==> config.mk <==
export PLATFORM = asap7
export DESIGN_NAME = available_cell_selector
export DESIGN_NICKNAME = d
export VERILOG_FILES = /design/src/rtl/available_cell_selector.sv
export SDC_FILE = /design/constraint.sdc
export NUM_CORES = 1
export LEC_CHECK = 0
export ABC_AREA = 1
export BUFFER_PORTS_ARGS = -buffer_cell BUFx2_ASAP7_75t_R
export CAP_MARGIN = 20
export CORE_ASPECT_RATIO = 0.5
export CORE_MARGIN = 1
export CORE_UTILIZATION = 51
export CORNER = BC
export CTS_BUF_LIST = BUFx16f_ASAP7_75t_R
export DETAILED_ROUTE_END_ITERATION = 10
export PLACE_DENSITY_LB_ADDON = 0.05
export SLEW_MARGIN = 20
export SYNTH_ARGS = -nofsm -noshare
export SYNTH_HDL_FRONTEND = slang
export SYNTH_SLANG_ARGS = --single-unit
==> constraint.sdc <==
# times in ps, capacitances in fF
create_clock -name clk -period 190 [get_ports clk]
set_input_delay 38 -clock clk [delete_from_list [all_inputs] [get_ports clk]]
set_output_delay 38 -clock clk [all_outputs]
set_load 2 [all_outputs]
==> src/rtl/available_cell_selector.sv <==
// -----------------------------------------------------------------------------
// available_cell_selector
//
// Purpose:
//   Picks one free cell for the allocation path, one request at a time. On an
//   accepted request it snapshots the per-cell mark vector (free flag + handle).
//   It then tests one cell per cycle, starting at the start pointer and
//   wrapping around. It reports the first free cell's index and handle, or
//   "array full", on a valid/ready response.
//
// Optional feature (macro SELECTOR_ROUND_ROBIN_EN):
//   Defined   : after a found response is accepted, the next scan starts at
//               the cell after the one just returned (round-robin spreading).
//   Undefined : every scan starts at cell 0 (lowest free index wins).
//
// Ports:
//   clk          in   1                 rising-edge clock
//   reset        in   1                 synchronous active-high reset
//   mark_bool    in   NUM_CELLS         bit i = cell i free
//   mark_value   in   NUM_CELLS*DATA_W  handle of cell i at [i*DATA_W +: DATA_W]
//   req_valid    in   1                 allocation request
//   req_ready    out  1                 high only while idle
//   resp_valid   out  1                 response valid, held until accepted
//   resp_ready   in   1                 consumer accepts response
//   resp_found   out  1                 1 = free cell found, 0 = array full
//   resp_index   out  IDX_W             selected cell index (0 if not found)
//   resp_handle  out  DATA_W            handle of selected cell (0 if not found)
// -----------------------------------------------------------------------------
module available_cell_selector #(
    parameter int NUM_CELLS = 16,
    parameter int DATA_W    = 8,
    parameter int IDX_W     = 4
) (
    input  logic                          clk,
    input  logic                          reset,
    input  logic [NUM_CELLS-1:0]          mark_bool,
    input  logic [NUM_CELLS*DATA_W-1:0]   mark_value,
    input  logic                          req_valid,
    output logic                          req_ready,
    output logic                          resp_valid,
    input  logic                          resp_ready,
    output logic                          resp_found,
    output logic [IDX_W-1:0]              resp_index,
    output logic [DATA_W-1:0]             resp_handle
);

    typedef enum logic [1:0] {
        ST_IDLE = 2'd0,
        ST_SCAN = 2'd1,
        ST_RESP = 2'd2
    } state_t;

    localparam logic [IDX_W-1:0] LAST_CNT = IDX_W'(NUM_CELLS - 1);

    state_t                        state_r,       state_s;
    logic [NUM_CELLS-1:0]          snap_bool_r,   snap_bool_s;
    logic [NUM_CELLS*DATA_W-1:0]   snap_value_r,  snap_value_s;
    logic [IDX_W-1:0]              ptr_r,         ptr_s;
    logic [IDX_W-1:0]              cnt_r,         cnt_s;
    logic                          req_ready_r,   req_ready_s;
    logic                          resp_valid_r,  resp_valid_s;
    logic                          resp_found_r,  resp_found_s;
    logic [IDX_W-1:0]              resp_index_r,  resp_index_s;
    logic [DATA_W-1:0]             resp_handle_r, resp_handle_s;
    logic [IDX_W-1:0]              start_ptr_s;

`ifdef SELECTOR_ROUND_ROBIN_EN
    logic [IDX_W-1:0]              start_ptr_r,   start_ptr_nxt_s;

    // Round-robin start pointer: advance past the cell just handed out.
    always_comb begin
        start_ptr_nxt_s = start_ptr_r;
        if ((state_r == ST_RESP) && resp_valid_r && resp_ready && resp_found_r) begin
            start_ptr_nxt_s = resp_index_r + IDX_W'(1);
        end else begin
            start_ptr_nxt_s = start_ptr_r;
        end
    end

    // Start pointer register.
    always_ff @(posedge clk) begin
        if (reset) begin
            start_ptr_r <= '0;
        end else begin
            start_ptr_r <= start_ptr_nxt_s;
        end
    end

    assign start_ptr_s = start_ptr_r;
`else
    assign start_ptr_s = '0;
`endif

    // Next-state and next-output logic for the IDLE/SCAN/RESP controller.
    always_comb begin
        state_s       = state_r;
        snap_bool_s   = snap_bool_r;
        snap_value_s  = snap_value_r;
        ptr_s         = ptr_r;
        cnt_s         = cnt_r;
        resp_found_s  = resp_found_r;
        resp_index_s  = resp_index_r;
        resp_handle_s = resp_handle_r;
        case (state_r)
            ST_IDLE: begin
                if (req_valid && req_ready_r) begin
                    // Snapshot so later input changes cannot disturb the scan.
                    snap_bool_s  = mark_bool;
                    snap_value_s = mark_value;
                    ptr_s        = start_ptr_s;
                    cnt_s        = '0;
                    state_s      = ST_SCAN;
                end else begin
                    state_s      = ST_IDLE;
                end
            end
            ST_SCAN: begin
                if (snap_bool_r[ptr_r]) begin
                    resp_found_s  = 1'b1;
                    resp_index_s  = ptr_r;
                    resp_handle_s = snap_value_r[ptr_r*DATA_W +: DATA_W];
                    state_s       = ST_RESP;
                end else if (cnt_r == LAST_CNT) begin
                    resp_found_s  = 1'b0;
                    resp_index_s  = '0;
                    resp_handle_s = '0;
                    state_s       = ST_RESP;
                end else begin
                    // Pointer wraps naturally through IDX_W truncation.
                    ptr_s = ptr_r + IDX_W'(1);
                    cnt_s = cnt_r + IDX_W'(1);
                end
            end
            ST_RESP: begin
                if (resp_valid_r && resp_ready) begin
                    state_s = ST_IDLE;
                end else begin
                    state_s = ST_RESP;
                end
            end
            default: begin
                state_s = ST_IDLE;
            end
        endcase
        // Handshake flags are registered copies of the next state decode.
        req_ready_s  = (state_s == ST_IDLE);
        resp_valid_s = (state_s == ST_RESP);
    end

    // State, snapshot and registered output flops.
    always_ff @(posedge clk) begin
        if (reset) begin
            state_r       <= ST_IDLE;
            snap_bool_r   <= '0;
            snap_value_r  <= '0;
            ptr_r         <= '0;
            cnt_r         <= '0;
            req_ready_r   <= 1'b1;
            resp_valid_r  <= 1'b0;
            resp_found_r  <= 1'b0;
            resp_index_r  <= '0;
            resp_handle_r <= '0;
        end else begin
            state_r       <= state_s;
            snap_bool_r   <= snap_bool_s;
            snap_value_r  <= snap_value_s;
            ptr_r         <= ptr_s;
            cnt_r         <= cnt_s;
            req_ready_r   <= req_ready_s;
            resp_valid_r  <= resp_valid_s;
            resp_found_r  <= resp_found_s;
            resp_index_r  <= resp_index_s;
            resp_handle_r <= resp_handle_s;
        end
    end

    assign req_ready   = req_ready_r;
    assign resp_valid  = resp_valid_r;
    assign resp_found  = resp_found_r;
    assign resp_index  = resp_index_r;
    assign resp_handle = resp_handle_r;

endmodule

==> After elaboration in Yosys (flattened, before gate mapping) <==
Index checks and enable logic that the tools add are counted.
{ "word_totals": {"in_bits": 148, "out_inout_bits": 15, "romBits": 0, "ff_bits": 169, "mem_count": 0, "word_cells": 50, "latchBits": 0, "ram_bits": 0} }
{ "classes": {"shifts": 1, "mul": 0, "addsub": 2, "mux": 20, "eq_ne": 7, "n_reduce_logical": 9, "n_bitwise": 0, "magnitude_cmp": 1, "n_div": 0} }
{ "op_table": {"columns": ["operator", "count"], "rows": [
  ["$shiftx A128 B8 Y8", 1],
  ["$mux W4", 7],
  ["$mux W8", 2],
  ["$pmux W4 S2", 2],
  ["$add A4 B1 Y4 const B", 2],
  ["$mux W2", 3],
  ["$ne A2 B2 Y1 const B", 3],
  ["$pmux W2 S3", 1],
  ["$lt A4 B5 Y1 const B", 1],
  ["$bmux W1 S4", 1],
  ["$eq A2 B2 Y1 const B", 2],
  ["$eq A4 B4 Y1 const B", 1],
  ["$logic_not A2 Y1", 2],
  ["$mux W1", 4],
  ["$reduce_and A2 Y1", 2],
  ["$reduce_and A4 Y1", 1],
  ["$reduce_bool A2 Y1", 2],
  ["$eq A2 B1 Y1 const B", 1],
  ["$logic_and A1 B1 Y1", 2]
]} }

==> Logic depth before layout (Yosys ltp) <==
Gate-level depths: netlist of the first run.
{ "depth": {"ltp_word": 5, "ltp_mapped": 12, "mapped_depth_nobuf": 10} }

==> Least setup slack after synthesis of the first run <==
OpenSTA, ideal clock, no wires.
{ "synth_path": {"path_type": "register to register", "start": "register ptr_r[0]", "end": "register cnt_r[1]", "setup_ps": 15.4, "required_ps": 174.6, "slack_ps": -23.8, "period_less_slack_ps": 213.8, "t_arrival_ps": 198.4, "path_buffers": 3, "stages_incl_launch_ff": 13, "cell_sequence": "DFFHQNx1 > BUFx12f > INVx11 > BUFx12f > NOR2x2 > OAI21x1 > AOI21x1 > OAI21x1 > NAND3x2 > OAI21x1 > BUFx6f > OAI21x1 > NOR2x2"} }
{ "synth_between": {"elab_chain_len": 4} }
{ "synth_lines": {"columns": ["item", "line", "text"], "rows": [
  ["start, declared", "58", "logic [IDX_W-1:0] ptr_r, ptr_s;"],
  ["start signal, assigned", "167", "ptr_r <= ptr_s;"],
  ["$bmux W1 S4", "118", "if (snap_bool_r[ptr_r]) begin"],
  ["$mux W1 (implied by the code)", "118", null],
  ["$ne A2 B2 Y1 (no source line)", null, null],
  ["$reduce_and A4 Y1 (no source line)", null, null],
  ["end signal, assigned", "168", "cnt_r <= cnt_s;"],
  ["end, declared", "59", "logic [IDX_W-1:0] cnt_r, cnt_s;"]
]} }
No other way between the ends. The select of a mux whose other input is x is not followed.
A chain may end at the register's enable or synchronous reset.

==> Worst setup path in the final report of the first run <==
{ "layout_path": {"start": "register ptr_r[0]", "end": "register resp_handle_r[0], in the netlist resp_handle[0]"} }
{ "layout_between": {"elab_chain_len": 4, "word_cells_on_any_way": 6, "classes_between": "shift (1); mux (3); reduce/logical (2)"} }
{ "layout_lines": {"columns": ["item", "line", "text"], "rows": [
  ["parallel branches: the longest is 4 deep, another holds $shiftx A128 B8 Y8", null, null],
  ["end signal, assigned", "173", "resp_handle_r <= resp_handle_s;"],
  ["end, declared", "64", "logic [DATA_W-1:0] resp_handle_r, resp_handle_s;"]
]} }
Parallel ways; which one is timed is not known. The select of a mux whose other input is x is not followed.

==> key figures, run 1 <==
Cells and area
  – Post-layout util: 63.1%
  – Total Nets Final: 1,218
  – Antenna Cells: 0
  – Area grow syn2layout: 20.8%
  – Layout cell share with drive strength beyond 1: 43.0%

Placement
  – Detailed Place HPWL: 2.03 mm
  – Pre-CTS setup slack: -26.7 ps
  – Placer Congestion: 0.571
  – Port bufs: 162

Die
  – Die width: 23.5 um
  – IO Pins: 163
  – Initial Util: 52.2%
  – Rows: 39
  – Die area: 300 um2
  – Core Box Area: 226 um2
  – Die height: 12.8 um

Logic synthesis
  – Synth warn: 1
  – Synth Flop Type: DFFHQNx1
  – Simple-Gate Fraction of Synth Area: 19.3%
  – Adder-cell share of the synthesized area: 0%
  – Post-synthesis compound-gate area fraction: 30.3%
  – #FFs+latches synth: 168
  – Syn Nets: 1,042
  – Mapped Cells: 894
  – Count of different cell masters after synthesis: 27
  – Synth Area per Inst: 0.132 um2
  – Register area share after synthesis: 41.6%
  – Xor/xnor cell area share of the yosys netlist: 0%
  – Mapped Area: 118 um2
  – Main combinational cell family by area after synthesis: compound AO/OA/AOI/OAI gates
  – Ys async rst share: 0%

STA
  – Minimum clock period: 219 ps
  – Final setup viols: 24
  – Worst slew margin: 64.6%
  – Final Skew: 7.05 ps
  – RSZ-0062 raised after global routing: yes
  – Worst Tran Pin Value: 113 ps
  – Min Hold Slack: 7.44 ps
  – Final setup margin: -29.2 ps
  – Final max-slew violation count: 0
  – Crit share post-route: 115%
  – Final Hold Viols: 0
  – Fmax achieved: 4560 MHz

Clock tree
  – Clk buf depth: 2
  – Num Clock Sinks: 168
  – CTS buffer count: 17
  – Root Driver: BUFx16f
  – Clk Latency, worst-skew pair: 50 ps
  – H-tree Lvls: 4
  – CTS tree: done
  – Clock transition at the registers of the reported paths: 10 ps

Drt
  – DR WL M3: 1.21 mm
  – DRC: 0
  – DR top layer: M5
  – Total vias in the final route: 8,780
  – WL final: 2.78 mm
  – DRT M2 WL: 1.19 mm
  – Via density: 7.56
  – Initial DRC Count: 231
  – DRT Pass-1 Iters: 4
  – Drt wl/cell: 2.39 um
  – M4 WL: 260 um
  – Final ANT Viol Nets: 0

GRT
  – GR Overflow Total: 0
  – Global-route wire length before repair: 4.24 mm
  – Total GRT Usage: 11.2%
  – Vias in the first global route: 8,133
  – Pin count of the biggest net entering global routing: 68

Power and ir drop
  – Maximum vdd drop: 21.4 mV
  – Leakage: 0.0920 uW
  – Total chip power: 6050 uW
  – Pwr/cell area: 42,500 mW/mm2

Critical path
  – Worst Setup End Kind: flop
  – Worst EP arrival: 253 ps
  – Worst-path fanout max: 7
  – Critical path class: flop to flop
  – FF-to-FF setup slack: -29 ps
  – Startpoint Class: flop
  – Worst Path Required: 224 ps

Job
  – Max_cap viols: 0

Outcome
  – Status: finished with violations
  – Failing checks: negative setup slack

Worst hold path
  – HP Class: primary input to flop
[worst max-delay path, stage by stage, from the launching register on]
cell and delay (ps):
DFFHQNx1 44, BUFx6f 23, INVx11 9, NOR2x1 9, OAI21x1 11, AOI21x1 10, OAI21x1 19, NAND3x2 11
BUFx6f 15, NAND2x2 13, BUFx6f 20, NAND2x1 9, AOI21x1 8
[layout by cell type (no fill, tap or decap), drive strengths merged, types with 17 or more instances in the layout]
master  instances
AND3           17
AO21           69
AOI21          41
BUF           259
DFFHQN        168
INV            91
NAND2         181
NOR2           31
OA211         144
OAI21          27
[metal layers]
layer | vias to the layer above | global-route usage [%]
M7 | - | 0
M1 | 3402 | -
M6 | 0 | 0
M2 | 4730 | 28.1
M4 | 145 | 3.68
M3 | 503 | 19.9
M5 | 0 | 3.66
[cells by family (layout without fill, tap and decap cells)]
logic type,count (synthesis),after routing
flops,168,168
compound gates,314,314
simple gates,251,251
buf+inv,161,350
[cells in the mapped netlist, drive strengths merged, types with 8 or more instances]
cell,number,share of area (%)
AND2,8,0.59
AND3,17,1.3
AO21,69,5.1
AOI21,41,4.1
AOI221,9,1.6
BUF,81,5.7
DFFHQN,168,42
INV,80,3.1
NAND2,181,13
NOR2,31,2.7
OA21,9,0.78
OA211,144,14
OAI21,27,2.7
OR2,11,0.82
[timing repair]
| item | CTS | global route |
|---|---|---|
| gates cloned | 5 | 0 |
| endpoints found under the hold margin | 0 | 0 |
| pin swaps | 3 | 0 |
| setup buffers | 2 | 0 |
| resized for setup | 6 | 4 |
| setup endpoints to repair | 24 | 24 |
| hold buffers | 0 | 0 |
[path summary, 6_finish.rpt]
| check | from | end | depth (start not counted) |
|---|---|---|---|
| hold reg to reg | resp_index[2] | resp_index[2] | 3 |
| setup / recovery | ptr_r[0] | resp_handle[0] | 12 |
| hold / removal | resp_ready | req_ready | 3 |
| setup reg to reg | ptr_r[0] | resp_handle[0] | 12 |
[where the power goes]
group / internal (uW) / switching (uW)
clock: 1070 / 599
sequential: 1820 / 218
combinational: 1140 / 1200
total: 4030 / 2020
[sequential cells by signal, summed over array words and instances (netlist names)]
register / cells
cnt_r: 4
resp_index: 4
resp_handle: 8
req_ready: 1
ptr_r: 4
resp_found: 1
snap_value_r: 128
state_r: 1
snap_bool_r: 16
resp_valid: 1
[per-stage QoR]
step | TNS [ps] | std cells | cell area (um2)
after global placement | -458 | 1122 | 134
after floorplan | -448 | 894 | 118
after global routing | -746 | 1161 | 142
after CTS | -530 | 1161 | 142
final | -581 | 1161 | 142
after detailed placement | -512 | 1122 | 134
[final cells by class]
type                    count  area (um2)
repair inverters            1       0.102
well taps                  78        2.27
fillers                  1230        83.3
clock buffers              22        7.06
repair buffers            237        20.5
clock inverters            10       0.642
multi-input cells         565        59.2
inverters                  80        3.70
flip-flops and latches    168        49.0
Power figures use the tool's default switching activity.
==> run 2: changes to the inputs <==
--- a/config.mk
+++ b/config.mk
@@ -14,7 +14,7 @@
 export CORNER = BC
 export CTS_BUF_LIST = BUFx16f_ASAP7_75t_R
 export DETAILED_ROUTE_END_ITERATION = 10
-export PLACE_DENSITY_LB_ADDON = 0.05
+export PLACE_DENSITY_LB_ADDON = 0.12
 export SLEW_MARGIN = 20
 export SYNTH_ARGS = -nofsm -noshare
 export SYNTH_HDL_FRONTEND = slang
==> run 2 against run 1 <==
Compared with the run above: the flow still finishes with violations (negative setup slack); core utilization shrank 0.41 points; combinational power barely moved; largest cell class unchanged; setup slack gained 16 ps; flip-flop and latch count unchanged; critical endpoint is now resp_handle[7]; sequential share of layout area grew 0.23 points; maximum frequency is 7.7% higher.
==> key figures, run 2 (same netlist as run 1, synthesis figures left out) <==
Outcome
  – Status: finished with violations
  – Failing checks: negative setup slack

STA
  – Final setup margin: -13.5 ps
  – Final Hold Viols: 0
  – Final setup viols: 24
  – Setup TNS: -252 ps
  – Final max-slew violation count: 0
  – Minimum clock period: 203 ps
  – Fmax achieved: 4910 MHz
  – Crit share post-route: 107%
  – Worst slew margin: 76.4%
  – Final Skew: 7.24 ps
  – Min Hold Slack: 7.77 ps
  – Worst Tran Pin Value: 75.5 ps
  – RSZ-0062 raised after global routing: yes

Placement
  – Detailed Place HPWL: 2.09 mm
  – Placer Congestion: 0.591
  – Port bufs: 162
  – Pre-CTS setup slack: -19.4 ps

GRT
  – M4 GRT Util: 3.78%
  – Pin count of the biggest net entering global routing: 35
  – M2 Use GR: 28.6%
  – GR Overflow Total: 0
  – Vias in the first global route: 8,206
  – GR peak layer: M2
  – Total GRT Usage: 11.3%
  – Global-route wire length before repair: 4.26 mm
  – GR M3 Demand/Resource: 19.8%

Worst hold path
  – HP Class: primary input to flop

Power and ir drop
  – Pwr/cell area: 41,500 mW/mm2
  – Internal: 3870 uW
  – Total chip power: 5870 uW
  – Sw frac: 34.1%
  – Clk pwr share: 25.7%
  – Maximum vdd drop: 23.5 mV
  – Sequential Power Share: 34.8%
  – P_sw: 2000 uW
  – Leakage: 0.0909 uW
  – Combinational power share: 39.5%

Cells and area
  – Antenna Cells: 0
  – Layout cell share with drive strength beyond 1: 43.1%
  – Total Nets Final: 1,211
  – Leading cell types in the layout, fill and taps excluded: NAND2x1, DFFHQNx1, BUFx2
  – # fillers: 1,197
  – Largest register FFs: 128
  – Most flops, register: snap_value_r
  – Area grow syn2layout: 20.0%
  – Commonest non-fill, non-tap cell in the layout: NAND2x1

Drt
  – Total vias in the final route: 8,887
  – Via density: 7.71
  – Initial DRC Count: 269
  – DRC: 0
  – Final ANT Viol Nets: 0
  – DRT Pass-1 Iters: 5
  – WL final: 2.78 mm
  – Drt wl/cell: 2.41 um

Die
  – IO Pins: 163
  – Core Box Area: 226 um2
  – Die area: 300 um2
  – Die width: 23.5 um
  – Rows: 39
  – Initial Util: 52.2%
  – Die height: 12.8 um

Clock tree
  – CTS tree: done
  – Root Driver: BUFx16f
  – Clk Latency, worst-skew pair: 50 ps
  – CTS buffer count: 17
  – Post-CTS Hold Fix Bufs: 0
  – Clock transition at the registers of the reported paths: 10 ps
  – Num Clock Sinks: 168
  – Clk buf depth: 2
  – H-tree Lvls: 4

Critical path
  – Critical path class: flop to flop
  – Startpoint Class: flop
  – Worst-path fanout max: 12
  – Worst Setup End Kind: flop
  – Worst Path Required: 224 ps
  – Worst EP arrival: 237 ps
  – FF-to-FF setup slack: -13 ps

Job
  – Max_cap viols: 0
## run 2: what timing repair did
item	in CTS	in global routing
gates cloned	1	1
resized for setup	18	8
setup buffers	5	0
pin swaps	1	8
setup endpoints to repair	24	24
## run 2: power groups by stage
stage / Sequential [uW] / Clock [uW] / Combinational, uW
3_3_place_gp: 2080 / 0 / 2210
3_5_place_dp: 2070 / 0 / 2220
6_report: 2040 / 1510 / 2320
4_1_cts: 2040 / 1520 / 2300
2_1_floorplan: 2040 / 0 / 1880
5_1_grt: 2060 / 1560 / 2420
## run 2: layout make-up
cell class / instances / area, um2 / share of cell area (%)
clock buffer: 19 / 6.09 / 4.31
clock inverter: 12 / 0.700 / 0.495
inverter: 80 / 3.73 / 2.64
multi-input combinational: 565 / 59.6 / 42.2
sequential: 168 / 49.0 / 34.6
tap: 78 / 2.27 / 1.61
timing repair buffer: 230 / 19.9 / 14.1
timing repair inverter: 1 / 0.102 / 0.0721
## run 2: path summary, 6_finish.rpt
| check | start | endpoint | cells past startpoint |
|---|---|---|---|
| min | mark_value[52] | snap_value_r[52] | 2 |
| max reg2reg | ptr_r[0] | resp_handle[7] | 10 |
| min reg2reg | resp_found | resp_found | 3 |
| max | ptr_r[0] | resp_handle[7] | 10 |
## run 2: layer usage
layer | vias up | wire length (um)
M2 | 4771 | 1160
M6 | 0 | 1
M5 | 2 | 115
M3 | 581 | 1210
M1 | 3388 | -
M7 | - | 0
M4 | 145 | 297
## run 2: through the flow
| step | utilization [%] | instance area, um2 | std cells |
|---|---|---|---|
| final | 62.7 | 141 | 1153 |
| after CTS | 62.5 | 141 | 1152 |
| after detailed placement | 58.9 | 133 | 1115 |
| after global placement | 58.9 | 133 | 1115 |
| after floorplan | - | 118 | 894 |
| after global routing | 62.7 | 141 | 1153 |
## run 2: worst max-delay path, cell delays in order (launching register included)
cell,delay (ps)
DFFHQNx1,40
BUFx6f,21
BUFx6f,19
BUFx6f,17
AO21x1,22
AOI21x1,10
NOR2x1,10
AOI21x1,9
OA21x2,18
OAI21x1,7
AOI21x1,9
==> run 3: changes to the inputs <==
--- a/config.mk
+++ b/config.mk
@@ -12,7 +12,6 @@
 export CORE_MARGIN = 1
 export CORE_UTILIZATION = 51
 export CORNER = BC
-export CTS_BUF_LIST = BUFx16f_ASAP7_75t_R
 export DETAILED_ROUTE_END_ITERATION = 10
 export PLACE_DENSITY_LB_ADDON = 0.12
 export SLEW_MARGIN = 20
==> run 3 against run 2 <==
Compared with the run above: the flow still finishes with violations (negative setup slack); clock skew increased by 0.55 ps; first-iteration DRC count down 1.5%; maximum frequency down 1.2%; via count is 6.8% higher.
==> key figures, run 3 (same netlist as run 1, synthesis figures left out) <==
Outcome
  – Status: finished with violations
  – Failing checks: negative setup slack

Drt
  – Final ANT Viol Nets: 0
  – Drt wl/cell: 2.22 um
  – Via density: 7.30
  – WL final: 2.89 mm
  – DRC: 0
  – Total vias in the final route: 9,495
  – Initial DRC Count: 265
  – DRT Pass-1 Iters: 5

Clock tree
  – CTS buffer count: 17
  – Clk buf depth: 2
  – Clock transition at the registers of the reported paths: 10 ps
  – Root Driver: BUFx8
  – Clk Latency, worst-skew pair: 62 ps
  – H-tree Lvls: 4
  – Num Clock Sinks: 168
  – CTS tree: done

Critical path
  – Buf/Inv on CP: 2
  – Worst r2r dst: resp_handle[5]
  – Worst EP arrival: 250 ps
  – Worst Setup End Kind: flop
  – Worst Path Required: 234 ps
  – CP max stage cell: DFFHQNx1
  – Worst-path fanout max: 34
  – FF-to-FF setup slack: -16 ps
  – Startpoint Class: flop
  – Crit-path cells: INVx3 -> BUFx12f -> AO21x1 -> AO21x1 -> AO21x1 -> OAI22x1 -> NAND2x1 -> AOI21x1
  – Crit path top cell by count: AO21x1
  – Critical path class: flop to flop
  – Reg2reg start: ptr_r[1]
  – Worst path max stage delay: 46 ps
  – CP top delay family: compound AO/OA/AOI/OAI gates
  – Worst r2r path cells: 8

STA
  – Minimum clock period: 206 ps
  – Final setup margin: -15.9 ps
  – Worst Tran Pin Value: 74.2 ps
  – Fmax achieved: 4860 MHz
  – Final max-slew violation count: 0
  – Setup TNS: -267 ps
  – Worst slew margin: 76.8%
  – Crit share post-route: 108%
  – Final Hold Viols: 0
  – Final setup viols: 24
  – RSZ-0062 raised after global routing: yes
  – Min Hold Slack: 5.09 ps
  – Final Skew: 7.79 ps

Placement
  – Detailed Place HPWL: 2.09 mm
  – Placer Congestion: 0.591
  – Port bufs: 162

GRT
  – Global-route wire length before repair: 4.48 mm
  – Vias in the first global route: 8,860
  – Total GRT Usage: 11.8%
  – GR Overflow Total: 0
  – Pin count of the biggest net entering global routing: 35

Power and ir drop
  – Leakage: 0.0989 uW
  – Sequential Power Share: 33.2%
  – Combinational power share: 39.4%
  – P_sw: 2030 uW
  – Internal: 4130 uW
  – Pwr/cell area: 40,100 mW/mm2
  – Sw frac: 32.9%
  – Total chip power: 6160 uW
  – Clk pwr share: 27.4%
  – Maximum vdd drop: 26.3 mV

Die
  – Core Box Area: 226 um2
  – Die height: 12.8 um
  – Rows: 39
  – Die area: 300 um2
  – IO Pins: 163
  – Die width: 23.5 um
  – Initial Util: 52.2%

Worst hold path
  – HP Class: primary input to flop
  – Worst Hold End: req_ready
  – Hold Path Stages: 4
  – Hold Crit Start: resp_ready

Cells and area
  – Area grow syn2layout: 30.2%
  – # fillers: 1,134
  – Antenna Cells: 0
  – Leading cell types in the layout, fill and taps excluded: BUFx2, NAND2x1, DFFHQNx1
  – Commonest non-fill, non-tap cell in the layout: BUFx2
  – Most flops, register: snap_value_r
  – Largest register FFs: 128
  – Total Nets Final: 1,358
  – Layout cell share with drive strength beyond 1: 50.2%

Job
  – Max_cap viols: 0
-- run 3: worst max path at each step --
stage	slack, ps	start	cells past startpoint	endpoint
6_report	-16	ptr_r[1]	8	resp_handle[5]
5_1_grt	-20	ptr_r[0]	10	resp_handle[5]
4_1_cts	-12	ptr_r[0]	10	resp_handle[0]
3_5_place_dp	-19	ptr_r[0]	9	resp_handle[3]
3_3_place_gp	-18	ptr_r[0]	9	resp_handle[3]
2_1_floorplan	-23	ptr_r[0]	12	cnt_r[1]
-- run 3: layout make-up --
| class | count | area, um2 | area share (%) |
|---|---|---|---|
| clock inverter | 3 | 0.219 | 0.142 |
| multi-input combinational | 565 | 59.6 | 38.9 |
| tap | 78 | 2.27 | 1.48 |
| clock buffer | 28 | 7.45 | 4.85 |
| timing repair buffer | 377 | 31.1 | 20.3 |
| inverter | 80 | 3.73 | 2.43 |
| timing repair inverter | 1 | 0.102 | 0.0665 |
| sequential | 168 | 49.0 | 31.9 |
-- run 3: worst register-to-register path, stage by stage (launching register included) --
cell and delay, ps:
DFFHQNx1 46, INVx3 17, BUFx12f 22, AO21x1 39
AO21x1 17, AO21x1 17, OAI22x1 13, NAND2x1 9
AOI21x1 9
-- run 3: through the flow --
step | utilization (%) | instances | setup WS [ps] | area (um2)
2_1_floorplan | - | 894 | -22.8 | 118
3_3_place_gp | 58.9 | 1115 | -18.5 | 133
3_5_place_dp | 58.9 | 1115 | -19.4 | 133
4_1_cts | 67.5 | 1294 | -11.8 | 152
5_1_grt | 68.0 | 1300 | -20.1 | 153
6_report | 68.0 | 1300 | -15.9 | 153
-- run 3: power by group through the flow --
stage	Clock [uW]	Combinational, uW	Sequential (uW)
detailed placement	0	2220	2070
floorplan	0	1880	2040
CTS	1700	2380	2040
global route	1740	2520	2050
global placement	0	2210	2080
finish	1690	2430	2040
-- run 3: metal layers --
layer / routed length (um) / vias up / GRT usage (%) / share of wire [%]
M7: 0 / - / 0 / 0
M6: 0 / 0 / 0 / 0
M5: 119 / 0 / 3.96 / 4.1
M4: 291 / 141 / 3.74 / 10
M3: 1290 / 591 / 21.3 / 45
M2: 1190 / 5082 / 28.9 / 41
M1: - / 3681 / - / -
-- run 3: timing repair --
action                                  in CTS  in global routing
endpoints found under the hold margin      141                  5
hold buffers                               140                  5
setup buffers                                6                  0
endpoints found under the setup margin      24                 25
pin swaps                                    1                  5
cloned                                       2                  1
gates resized for setup                     19                 11
